<file path="config.mk">
export PLATFORM = ihp-sg13g2
export DESIGN_NAME = sync_fifo_fwft
export DESIGN_NICKNAME = d
export VERILOG_FILES = /design/src/rtl/sync_fifo_fwft.sv
export SDC_FILE = /design/constraint.sdc
export NUM_CORES = 1
export LEC_CHECK = 0
export ABC_AREA = 1
export BUFFER_PORTS_ARGS = -buffer_cell sg13g2_buf_2
export CORE_MARGIN = 22
export CORE_UTILIZATION = 51
export CTS_CLUSTER_SIZE = 6
export DETAILED_ROUTE_END_ITERATION = 7
export PLACE_DENSITY = 0.74
export SKIP_LAST_GASP = 1
export SLEW_MARGIN = 30
export SYNTH_ARGS = -nofsm -noshare
export SYNTH_HDL_FRONTEND = slang
export SYNTH_SLANG_ARGS = --single-unit
</file>
<file path="constraint.sdc">
create_clock -name clk -period 1.8 [get_ports clk]
set_clock_uncertainty 0.15 [all_clocks]
set_input_delay 0.18 -clock clk [delete_from_list [all_inputs] [get_ports clk]]
set_output_delay 0.18 -clock clk [all_outputs]
set_load 0.02 [all_outputs]
</file>
<file path="src/rtl/sync_fifo_fwft.sv">
// rtl/sync_fifo_fwft.sv - parametrised single-clock FIFO with first-word-fall-through or registered read
// Flags are decoded from the count register; acceptance uses this cycle's registered full/empty.
module sync_fifo_fwft #(
  parameter int DATA_WIDTH    = 8,
  parameter int DEPTH         = 16,
  parameter int FWFT          = 1,
  parameter int AFULL_THRESH  = DEPTH - 2,
  parameter int AEMPTY_THRESH = 2,
  parameter int CNT_W         = $clog2(DEPTH + 1)
) (
  input  logic                  clk,
  input  logic                  rst,
  input  logic                  flush,
  input  logic                  wr_en,
  input  logic [DATA_WIDTH-1:0] wr_data,
  input  logic                  rd_en,
  output logic [DATA_WIDTH-1:0] rd_data,
  output logic                  rd_valid,
  output logic                  full,
  output logic                  empty,
  output logic                  almost_full,
  output logic                  almost_empty,
  output logic [CNT_W-1:0]      count,
  output logic                  overflow,
  output logic                  underflow
);

  localparam int PTR_W = (DEPTH > 1) ? $clog2(DEPTH) : 1;
  localparam logic [PTR_W-1:0] LAST_PTR = PTR_W'(DEPTH - 1);
  localparam logic [CNT_W-1:0] DEPTH_C  = CNT_W'(DEPTH);
  localparam logic [CNT_W-1:0] AFULL_C  = CNT_W'(AFULL_THRESH);
  localparam logic [CNT_W-1:0] AEMPTY_C = CNT_W'(AEMPTY_THRESH);

  logic [DATA_WIDTH-1:0] mem [DEPTH];
  logic [PTR_W-1:0]      wr_ptr, rd_ptr, wr_ptr_nxt, rd_ptr_nxt;
  logic [CNT_W-1:0]      count_nxt;
  logic                  wr_acc, rd_acc, rd_valid_q;

  assign full         = (count == DEPTH_C);
  assign empty        = (count == '0);
  assign almost_full  = (count >= AFULL_C);
  assign almost_empty = (count <= AEMPTY_C);

  // flush drops same-cycle requests, so they are never accepted
  assign wr_acc = wr_en && !full && !flush;
  assign rd_acc = rd_en && !empty && !flush;

  always_comb begin
    wr_ptr_nxt = wr_ptr;
    rd_ptr_nxt = rd_ptr;
    count_nxt  = count;
    if (wr_acc) wr_ptr_nxt = (wr_ptr == LAST_PTR) ? '0 : wr_ptr + PTR_W'(1);
    if (rd_acc) rd_ptr_nxt = (rd_ptr == LAST_PTR) ? '0 : rd_ptr + PTR_W'(1);
    case ({wr_acc, rd_acc})
      2'b10:   count_nxt = count + CNT_W'(1);
      2'b01:   count_nxt = count - CNT_W'(1);
      default: count_nxt = count;
    endcase
  end

  always_ff @(posedge clk) begin
    if (wr_acc) mem[wr_ptr] <= wr_data;
  end

  always_ff @(posedge clk or posedge rst) begin
    if (rst) begin
      wr_ptr     <= '0;
      rd_ptr     <= '0;
      count      <= '0;
      rd_data    <= '0;
      rd_valid_q <= 1'b0;
      overflow   <= 1'b0;
      underflow  <= 1'b0;
    end else if (flush) begin
      wr_ptr     <= '0;
      rd_ptr     <= '0;
      count      <= '0;
      rd_data    <= '0;
      rd_valid_q <= 1'b0;
      overflow   <= 1'b0;
      underflow  <= 1'b0;
    end else begin
      wr_ptr     <= wr_ptr_nxt;
      rd_ptr     <= rd_ptr_nxt;
      count      <= count_nxt;
      rd_valid_q <= rd_acc;
      if (wr_en && full)  overflow  <= 1'b1;
      if (rd_en && empty) underflow <= 1'b1;
      if (FWFT != 0) begin
        // Preload the next head; bypass the write when it lands on the new head slot.
        if (count_nxt != '0)
          rd_data <= (wr_acc && (wr_ptr == rd_ptr_nxt)) ? wr_data : mem[rd_ptr_nxt];
      end else if (rd_acc) begin
        rd_data <= mem[rd_ptr];
      end
    end
  end

  assign rd_valid = (FWFT != 0) ? !empty : rd_valid_q;

endmodule

</file>
==> metrics.txt, run 1 <==
CORE AREA 26990 µm²; vias in the first global route approximately 7400; multi-input logic area just over 6000 µm²; detailed placer's ending HPWL 22130 µm; Clk pin slew, worst setup/hold paths 0.03 ns; Vias 7467; failing checks fanout limit, setup timing; CTS HTree Levels 5; predominant post-synthesis flop cell dfrbpq_1; DRC 0; post-synthesis simple-gate area fraction 31.21%; Clock power frac a little over a third; sequential fraction of the synthesis area between 50% and 60%; Max Transition Viols Final 0; CTS tree built; post-route insts no fill 1261; Antenna Cells 0; critical path class reg -> reg; Initial Utilization 52.24%; largest family of logic cells by synthesized area simple AND/OR/NAND/NOR gates; Top-Level Pins 33; Leakage 655.0 nW; Post-Syn Area per Cell 15.40 µm²; fillers 1265; CP Data Required Time approximately 1.9 ns; final worst-path cycle share 111.4%; placed cell count 1158; Syn Std Cell Area 14100 µm²; global-route wire length before repair about 48000 µm; RSZ-0062 raised after global routing yes; combinational power share 14.6%; Die Ht 210.3 µm; P_int 8.654 mW; drt pass-1 iters 4; endpoints failing hold 0; Period minus WS final 2.006 ns; Max Fanout on Critical Path 7; crit path capture type flop; layout cell share with drive strength beyond 1 17.45%; Nets 1267; pre-CTS setup slack -0.1354 ns; total negative slack -1.667 ns; Yosys cell types 27; status finished with violations; Final ANT Viol Nets 0; Slew Limit Headroom 86.29%; critical path arrival 2.10 ns; post-synthesis mux area share 0%; sw frac 20.59%; Worst VDD drop about 12000 µV; die width approximately 210 µm; I/O Buffers 32; CP Launch Type flop; Worst Max-Slew Pin Slew roughly 0.34 ns; Root Driver buf_8; TAP cells 0; clk sinks 151; largest net degree at the start of global routing 17; register area approximately 7400 µm²; cts bufs inserted 49; P_sw between 2 and 2.5 mW; PwrDens ~580 nW/µm²; Final Power 10.90 mW; Worst-Skew Late Latency 0.37 ns; P&R area growth vs syn 32.70%; worst hold path class reg -> reg; FF-to-FF setup slack -0.21 ns; Tot GR Track Use under 10%; Total Die Area 44220 µm²; GPL Wtd Cong 0.5208; CTS max path bufs 3; drt wl/cell 24.94 µm; initial DRC count 534; Site Rows 43; synthesized instance count 916; GR Overflow Total 0; routed vias/inst 5.921; Ys Warns 1; final setup margin -0.2057 ns; # setup viols final 9; pins over their fanout limit 1; XOR/XNOR Fraction of Synth Area 1.132%; final WL 31460 µm; initial antenna violation count 0; Max-cap violations 0; Flop pwr share 50.4%; Compound-Gate Fraction of Synth Area 9.726%; fmax 498.6 MHz; Seq cells post-synth 151
## metrics by stage
| stage | hold WS (ns) | util [%] | instance area, µm² |
|---|---|---|---|
| 2_1_floorplan | 0.1156 | - | 15080 |
| 3_3_place_gp | 0.1252 | 60.66 | 16380 |
| 4_1_cts | 0.02653 | 68.17 | 18400 |
| 3_5_place_dp | 0.1297 | 60.66 | 16380 |
| 6_report | 0.1363 | 69.33 | 18720 |
| 5_1_grt | 0.1155 | 69.33 | 18720 |
## power by group through the flow
stage                     Combinational, mW  Sequential [mW]  Clock (mW)
final                                  1.60             5.49        3.81
after global routing                   1.75             5.53        4.01
after CTS                              1.48             5.48        3.83
after detailed placement               1.38             5.51           0
after global placement                 1.34             5.51           0
after floorplan                       0.894             5.49           0
## worst paths after layout
| check | from | end | cells past startpoint |
|---|---|---|---|
| setup / recovery | count[1]$_DFF_PP0_ | rd_data[1]$_DFFE_PP0P_ | 18 |
| hold / removal | mem[0][1]$_DFFE_PP_ | mem[0][1]$_DFFE_PP_ | 2 |
| setup reg to reg | count[1]$_DFF_PP0_ | rd_data[1]$_DFFE_PP0P_ | 18 |
| hold reg to reg | mem[0][1]$_DFFE_PP_ | mem[0][1]$_DFFE_PP_ | 2 |
| max in group asynchronous | rst | underflow$_DFFE_PP0P_ | 4 |
| min in group asynchronous | rst | count[3]$_DFF_PP0_ | 3 |
## registers in the layout, summed over array words and instances, names as in the netlist
signal / cells
overflow: 1
wr_ptr: 4
underflow: 1
mem: 128
count: 5
rd_ptr: 4
rd_data: 8
## worst max-delay path: stages, from the launching register on
cell and delay, ns:
dfrbpq_2 0.20, nor2_2 0.04, nand3_1 0.05, nand3_1 0.16
buf_2 0.13, nor2_2 0.13, buf_1 0.11, nor2_1 0.04
o21ai_1 0.12, nand2b_1 0.08, nand2_1 0.05, xnor2_1 0.12
nand3_1 0.14, nor2_2 0.09, buf_8 0.10, buf_16 0.07
nor2_1 0.03, nand2_1 0.04, nand2_1 0.04
## synth_stat cells, types with 10 or more instances
library cell	number	area share, %
xnor2_1	10	1.0
nand2b_1	67	4.3
nand3b_1	57	5.1
buf_2	16	1.0
inv_1	35	1.4
dfrbpq_1	151	52
nand2_1	196	10
nor2_1	24	1.2
a21oi_1	10	0.64
nand3_1	134	8.6
o21ai_1	138	8.9
buf_1	44	2.3
## per-layer routing
metal / wire (µm) / vias up / track usage [%]
Metal1: - / 3740 / -
Metal2: 16530 / 3436 / 23.84
Metal3: 13280 / 288 / 14.59
Metal4: 1621 / 3 / 0.2902
Metal5: 25 / - / 0
## cell usage in the layout (no fill, tap or decap)
master | Yosys | routed
nand3b_1 | 57 | 57
buf_1 | 44 | 99
nor2b_2 | 1 | 2
inv_4 | 0 | 2
nor3_1 | 1 | 1
dfrbpq_1 | 151 | 146
nand4_1 | 2 | 2
inv_1 | 35 | 41
buf_4 | 5 | 24
nor2_2 | 7 | 13
buf_16 | 0 | 18
and3_1 | 1 | 1
inv_2 | 2 | 3
nand2_2 | 5 | 28
nor3_2 | 3 | 3
tiehi | 1 | 128
a21oi_2 | 2 | 2
dlygate4sd3_1 | 0 | 14
a21oi_1 | 10 | 10
xor2_1 | 1 | 1
o21ai_1 | 138 | 138
xnor2_1 | 10 | 10
buf_2 | 16 | 60
buf_8 | 1 | 60
nand2b_1 | 67 | 67
or3_1 | 1 | 1
nand2_1 | 196 | 173
nor2_1 | 24 | 18
dfrbpq_2 | 0 | 5
nand3_1 | 134 | 134
## repair_timing
item,CTS,global route
endpoints found under the setup margin,15,134
hold endpoints to repair,22,0
setup buffers,22,15
pin swaps,19,16
gates resized for setup,18,53
hold buffers,14,0
cloned,0,0
## cells by family after synthesis
logic type | Yosys count
AO/OA/AOI/OAI | 150
AND/OR/NAND/NOR | 500
buffers and inverters | 103
XOR/XNOR | 11
other | 1
flip-flops | 151
## final cells by class
class	instances	share of cell area, %
timing repair buffer	226	13.72
clock inverter	9	0.2618
clock buffer	49	8.037
sequential	151	39.57
multi-input combinational	661	32.28
tie	128	4.964
inverter	37	1.163
(Power assumes the default switching activity.)
==> run 2: changes to the inputs <==
- ABC_AREA: 1 -> default
- BUFFER_PORTS_ARGS: -buffer_cell sg13g2_buf_2 -> default
- DONT_BUFFER_PORTS: default -> 1
- PLACE_DENSITY: 0.74 -> 0.73
==> run 2 against run 1 <==
Against the previous run: the flow finishes with violations (hold timing, fanout limit, setup timing); via count decreased by 19%; worst hold slack got worse by 0.38 ns; sequential share of layout area increased by 2.4 points; maximum frequency increased by 5.3%; area after synthesis increased by 0.23%.
==> metrics.txt, run 2 <==
final setup margin -0.1039 ns; Critical R2R Launch count[3]$_DFF_PP0_; global-route wire length before repair ~42000 µm; CORE AREA ~27000 µm²; endpoints failing hold 17; sequential fraction of the synthesis area roughly 52%; # setup viols final 8; CTS max path bufs 3; Largest regs mem (128), rd_data (8), count (5); sw frac between 10% and 20%; TAP cells 0; Metal3 WL approximately 12000 µm; Site Rows 43; FF-to-FF setup slack -0.10 ns; Final ANT Viol Nets 0; Syn Std Cell Area 14140 µm²; PwrDens 560.4 nW/µm²; Root Driver buf_8; Metal2 wire length 14650 µm; layout cell share with drive strength beyond 1 13.05%; routed vias/inst ~6; combinational power share 9.8%; Slew Limit Headroom 88.60%; initial antenna violation count 0; GPL Wtd Cong 0.5214; Total Die Area 44300 µm²; Top-Level Pins 33; Leakage 720.9 nW; largest family of logic cells by synthesized area multiplexers; Vias 6054; Tot GR Track Use approximately 8.2%; post-synthesis simple-gate area fraction 10.22%; total negative slack -0.6781 ns; Reg2Reg Depth 13; most numerous cell in the Yosys netlist dfrbpq_1; final WL around 28000 µm; drt wl/cell 28.27 µm; Max Fanout on Critical Path 7; max FFs per register 128; Max-cap violations 0; CTS HTree Levels 5; P&R area growth vs syn 24.85%; Initial Utilization 52.37%; GR Overflow Total 0; Ys Warns 1; Cell Chain, Critical Path buf_1, nor4_2, buf_2, nor2_2, o21ai_1, buf_2, mux2_1, nand4_1, nor4_2, buf_2, buf_8, a21oi_2, a22oi_1; CP Launch Type flop; Nets 987; worst hold path class in -> reg; Worst VDD drop roughly 8400 µV; Post-Syn Area per Cell 20.05 µm²; drt pass-1 iters 4; RSZ-0062 raised after global routing yes; fmax 525.2 MHz; critical path class reg -> reg; Yosys cell types 35; Antenna Cells 0; die width around 210 µm; Max Transition Viols Final 0; P_int 8.115 mW; XOR/XNOR Fraction of Synth Area under 10%; final hold slack -0.2400 ns; fillers 1226; worst setup path endpoint rd_data[7]$_DFFE_PP0P_; detailed placer's ending HPWL 18510 µm; Worst Max-Slew Pin Slew 0.2858 ns; most frequent cells in the layout mux2_1, dfrbpq_1, tiehi, buf_1; DRC 0; most used cell, CP buf_2; post-synthesis mux area share 21.18%; Top reg by flops mem; status finished with violations; Metal4 WL post-DR 1407 µm; initial DRC count 355; vias in the first global route 6162; clk sinks 151; reg-to-reg endpoint rd_data[7]$_DFFE_PP0P_; top cell type's share of synthesized area 52.33%; critical path arrival a little under 2 ns; Compound-Gate Fraction of Synth Area about 8.0%; cts bufs inserted between 40 and 50; final worst-path cycle share 105.8%; Worst-Skew Late Latency 0.37 ns; Period minus WS final 1.904 ns; Flop pwr share 51.7%; CTS tree built; Clk pin slew, worst setup/hold paths 0.03 ns; top post-synthesis cells by count dfrbpq_1, mux2_1, buf_1; CP max stage delay 0.20 ns; synthesized instance count 705; cell accounting for the most synthesized area dfrbpq_1; Seq cells post-synth approximately 150; Die Ht about 210 µm; CP Data Required Time 1.89 ns; largest net degree at the start of global routing 18; crit path capture type flop; failing checks hold timing, fanout limit, setup timing; Clock power frac 38.5%; CP max-delay cell dfrbpq_2; pins over their fanout limit 1; Final Power 9.891 mW; Critical Path Source count[3]$_DFF_PP0_; I/O Buffers 0; top sig layer Metal5; P_sw 1.775 mW; predominant post-synthesis flop cell dfrbpq_1; top post-synthesis cells by area dfrbpq_1, mux2_1, o21ai_1, nand3_1, buf_1
run 2: metrics by stage:
| stage | utilization, % | setup slack, ns | cell area [µm²] | std cells | hold slack [ns] |
|---|---|---|---|---|---|
| after floorplan | - | -0.04000 | 15100 | 832 | 0.1294 |
| after global placement | 56.69 | -0.1034 | 15300 | 850 | 0.09599 |
| after detailed placement | 56.69 | -0.1678 | 15300 | 850 | 0.09613 |
| after CTS | 64.48 | -0.02057 | 17410 | 957 | -0.2606 |
| after global routing | 65.38 | -0.2233 | 17650 | 981 | -0.2566 |
| final | 65.38 | -0.1039 | 17650 | 981 | -0.2400 |
run 2: worst min-delay path by stage:
stage,start,to,slack (ns),depth (start not counted)
3_3_place_gp,flush,count[2]$_DFF_PP0_,0.1,1
5_1_grt,wr_data[0],mem[11][0]$_DFFE_PP_,-0.26,2
6_report,wr_data[0],mem[11][0]$_DFFE_PP_,-0.24,2
4_1_cts,wr_data[0],mem[11][0]$_DFFE_PP_,-0.26,2
2_1_floorplan,mem[15][0]$_DFFE_PP_,mem[15][0]$_DFFE_PP_,0.13,2
3_5_place_dp,flush,count[2]$_DFF_PP0_,0.1,1
run 2: cells by family after synthesis:
kind of cell    after synthesis
flops                       151
buf+inv                     114
xor+xnor                     14
other cells                   1
mux                         156
simple gates                156
compound gates              113
run 2: worst max-delay path, delay by kind of cell, from the launching register on:
family	cells	cell delay, ns
AO/OA/AOI/OAI	3	0.30
buffers and inverters	5	0.58
flip-flops	1	0.20
multiplexers	1	0.11
AND/OR/NAND/NOR	4	0.46
run 2: repair_timing:
action                     in CTS  in global routing
hold endpoints to repair      151                 18
setup endpoints to repair      41                112
resized for setup              15                 12
gates cloned                    0                  0
setup buffers                  37                 14
hold buffers                   14                  1
pin swaps                      15                 10
run 2: layout make-up:
type | count | area [µm²] | area share (%)
Sequential cell | 151 | 7406 | 41.97
Tie cell | 128 | 929.0 | 5.264
Clock inverter | 9 | 48.99 | 0.2776
Timing Repair Buffer | 163 | 1718 | 9.736
Inverter | 42 | 228.6 | 1.295
Clock buffer | 49 | 1504 | 8.523
Multi-Input combinational cell | 439 | 5813 | 32.94
run 2: power by group through the flow:
stage               combinational [mW]  clock, mW  sequential (mW)
CTS                              0.912       3.83             5.12
detailed placement               0.800          0             5.15
floorplan                        0.663          0             5.09
global placement                 0.780          0             5.14
finish                           0.971       3.80             5.12
global route                      1.05       3.99             5.14
run 2: per-layer routing:
layer / track usage, % / vias to the layer above
Metal5: 0 / -
Metal4: 0.2594 / 9
Metal3: 12.33 / 211
Metal2: 21.11 / 2830
Metal1: - / 3004
==> run 3: changes to the inputs <==
- SETUP_SLACK_MARGIN: default -> 0.4
==> run 3 against run 2 <==
Against the previous run: the flow still finishes with violations (hold timing, fanout limit, setup timing); maximum frequency fell by 3.9%; first-iteration DRC count grew 50%; routed wire length rose by 9.2%; total power grew 0.91%; worst hold slack improved by 0.0081 ns; largest power group unchanged.
==> metrics.txt, run 3 (synthesis gave the netlist of run 2 again) <==
status finished with violations; global-route wire length before repair 44180 µm; Metal3 WL ~13000 µm; Critical Path Source count[1]$_DFF_PP0_; CP Launch Type flop; Top reg by flops mem; Slew Limit Headroom 78.58%; reg-to-reg endpoint rd_data[5]$_DFFE_PP0P_; layout cell share with drive strength beyond 1 20.12%; final core occ 67.80%; Total Die Area between 40000 and 50000 µm²; Worst-Skew Late Latency 0.37 ns; endpoints failing hold 17; P_sw 1.813 mW; Max Fanout on Critical Path 7; I/O Buffers 0; detailed placer's ending HPWL 19290 µm; FF-to-FF setup slack -0.18 ns; Root Driver buf_8; GPL Wtd Cong 0.5041; P_int 8.168 mW; placed cell count 846; combinational power share a little over a tenth; largest net degree at the start of global routing 18; Period minus WS final 1.980 ns; most frequent cells in the layout mux2_1, dfrbpq_1, tiehi, buf_8, buf_1; Nets 985; CTS max path bufs 3; Metal2 wire length approximately 16000 µm; critical path class reg -> reg; pre-CTS setup slack -0.07254 ns; failing checks hold timing, fanout limit, setup timing; CTS tree built; Die Ht 210.5 µm; vias in the first global route a little over 6000; critical path arrival between 2 and 2.5 ns; Final Power 9.981 mW; Tot GR Track Use under 10%; CP Data Required Time roughly 1.9 ns; multi-input logic area roughly 6000 µm²; register area 7406 µm²; Metal4 WL post-DR 1963 µm; Top-Level Pins 33; Max Transition Viols Final 0; final WL approximately 30000 µm; final hold slack -0.2319 ns; worst setup path endpoint rd_data[5]$_DFFE_PP0P_; Area after DPL 15290 µm²; fmax between 500 and 600 MHz; Initial Utilization 52.37%; Clk pin slew, worst setup/hold paths about 0.030 ns; CORE AREA between 20000 and 30000 µm²; TAP cells 0; Site Rows 43; PwrDens 545.3 nW/µm²; clk sinks 151; DRC 0; max FFs per register 128; Final ANT Viol Nets 0; # setup viols final 79; worst hold path class in -> reg; Critical R2R Launch count[1]$_DFF_PP0_; die width 210.5 µm; Clock power frac 38.2%; Worst Max-Slew Pin Slew 0.5371 ns; initial DRC count 534; fillers 1095; final setup margin -0.1805 ns; Flop pwr share 51.3%; final worst-path cycle share 110.0%; Max-cap violations 0; post-route insts no fill 979; CTS HTree Levels 5; Antenna Cells 0; initial antenna violation count 0; Leakage approximately 700 nW; GR Overflow Total 0; fin area 18300 µm²; Vias 6246; crit path capture type flop; P&R area growth vs syn 29.48%; RSZ-0062 raised after global routing yes; routed vias/inst roughly 6.4; drt wl/cell 30.92 µm; cts bufs inserted 49; Reg2Reg Depth 12; Worst VDD drop just under 10000 µV; total negative slack -2.791 ns; pins over their fanout limit 8; sw frac between 10% and 20%; drt pass-1 iters 4; Largest regs mem (128), rd_data (8), count (5)
run 3: cell count changes in the layout (fill, tap and decap cells not counted), moves of 7 or more:
cell / delta
buf_1: -34
buf_2: +7
buf_8: +22
nand2_1: -15
nand2_2: +15
nor2_1: -11
nor2_2: +11
run 3: worst min path at each step:
stage	startpoint	endpoint	depth (start not counted)
after global placement	flush	count[2]$_DFF_PP0_	1
after floorplan	mem[15][5]$_DFFE_PP_	mem[15][5]$_DFFE_PP_	2
after global routing	wr_data[6]	mem[15][6]$_DFFE_PP_	2
final	wr_data[6]	mem[11][6]$_DFFE_PP_	2
after detailed placement	flush	count[2]$_DFF_PP0_	1
after CTS	wr_data[6]	mem[15][6]$_DFFE_PP_	2
run 3: metal layers:
layer | part of all wire (%) | track usage, % | vias up
Metal1 | - | - | 2999
Metal2 | 52 | 22.34 | 2929
Metal3 | 41 | 13.25 | 309
Metal4 | 6.5 | 0.3492 | 9
Metal5 | 0.25 | 0 | -
run 3: power by group through the flow:
stage / clock network [mW] / registers (mW) / logic, mW
after detailed placement: 0 / 5.16 / 0.790
after global routing: 4.01 / 5.15 / 1.12
final: 3.82 / 5.12 / 1.05
after floorplan: 0 / 5.09 / 0.666
after global placement: 0 / 5.14 / 0.768
after CTS: 3.83 / 5.13 / 0.881
run 3: timing repair:
action / in CTS / in global routing
setup endpoints to repair: 144 / 149
setup buffers: 33 / 26
hold endpoints to repair: 157 / 139
hold buffers: 5 / 9
pin swaps: 48 / 21
resized for setup: 97 / 31
run 3: area by class of cell:
| class | count | area share, % |
|---|---|---|
| Multi-Input combinational cell | 439 | 32.53 |
| Clock buffer | 49 | 8.218 |
| Sequential cell | 151 | 40.46 |
| Tie cell | 128 | 5.075 |
| Timing Repair Buffer | 161 | 12.12 |
| Inverter | 42 | 1.318 |
| Clock inverter | 9 | 0.2676 |
run 3: worst max-delay path: stages (launching register included):
cell and delay [ns]:
dfrbpq_2 0.22, buf_1 0.11, buf_2 0.14, and2_2 0.15, nand4_1 0.17, nand3_1 0.09
o21ai_1 0.08, or3_1 0.16, nor4_2 0.19, buf_8 0.14, buf_8 0.07, a21oi_1 0.04
a22oi_1 0.13
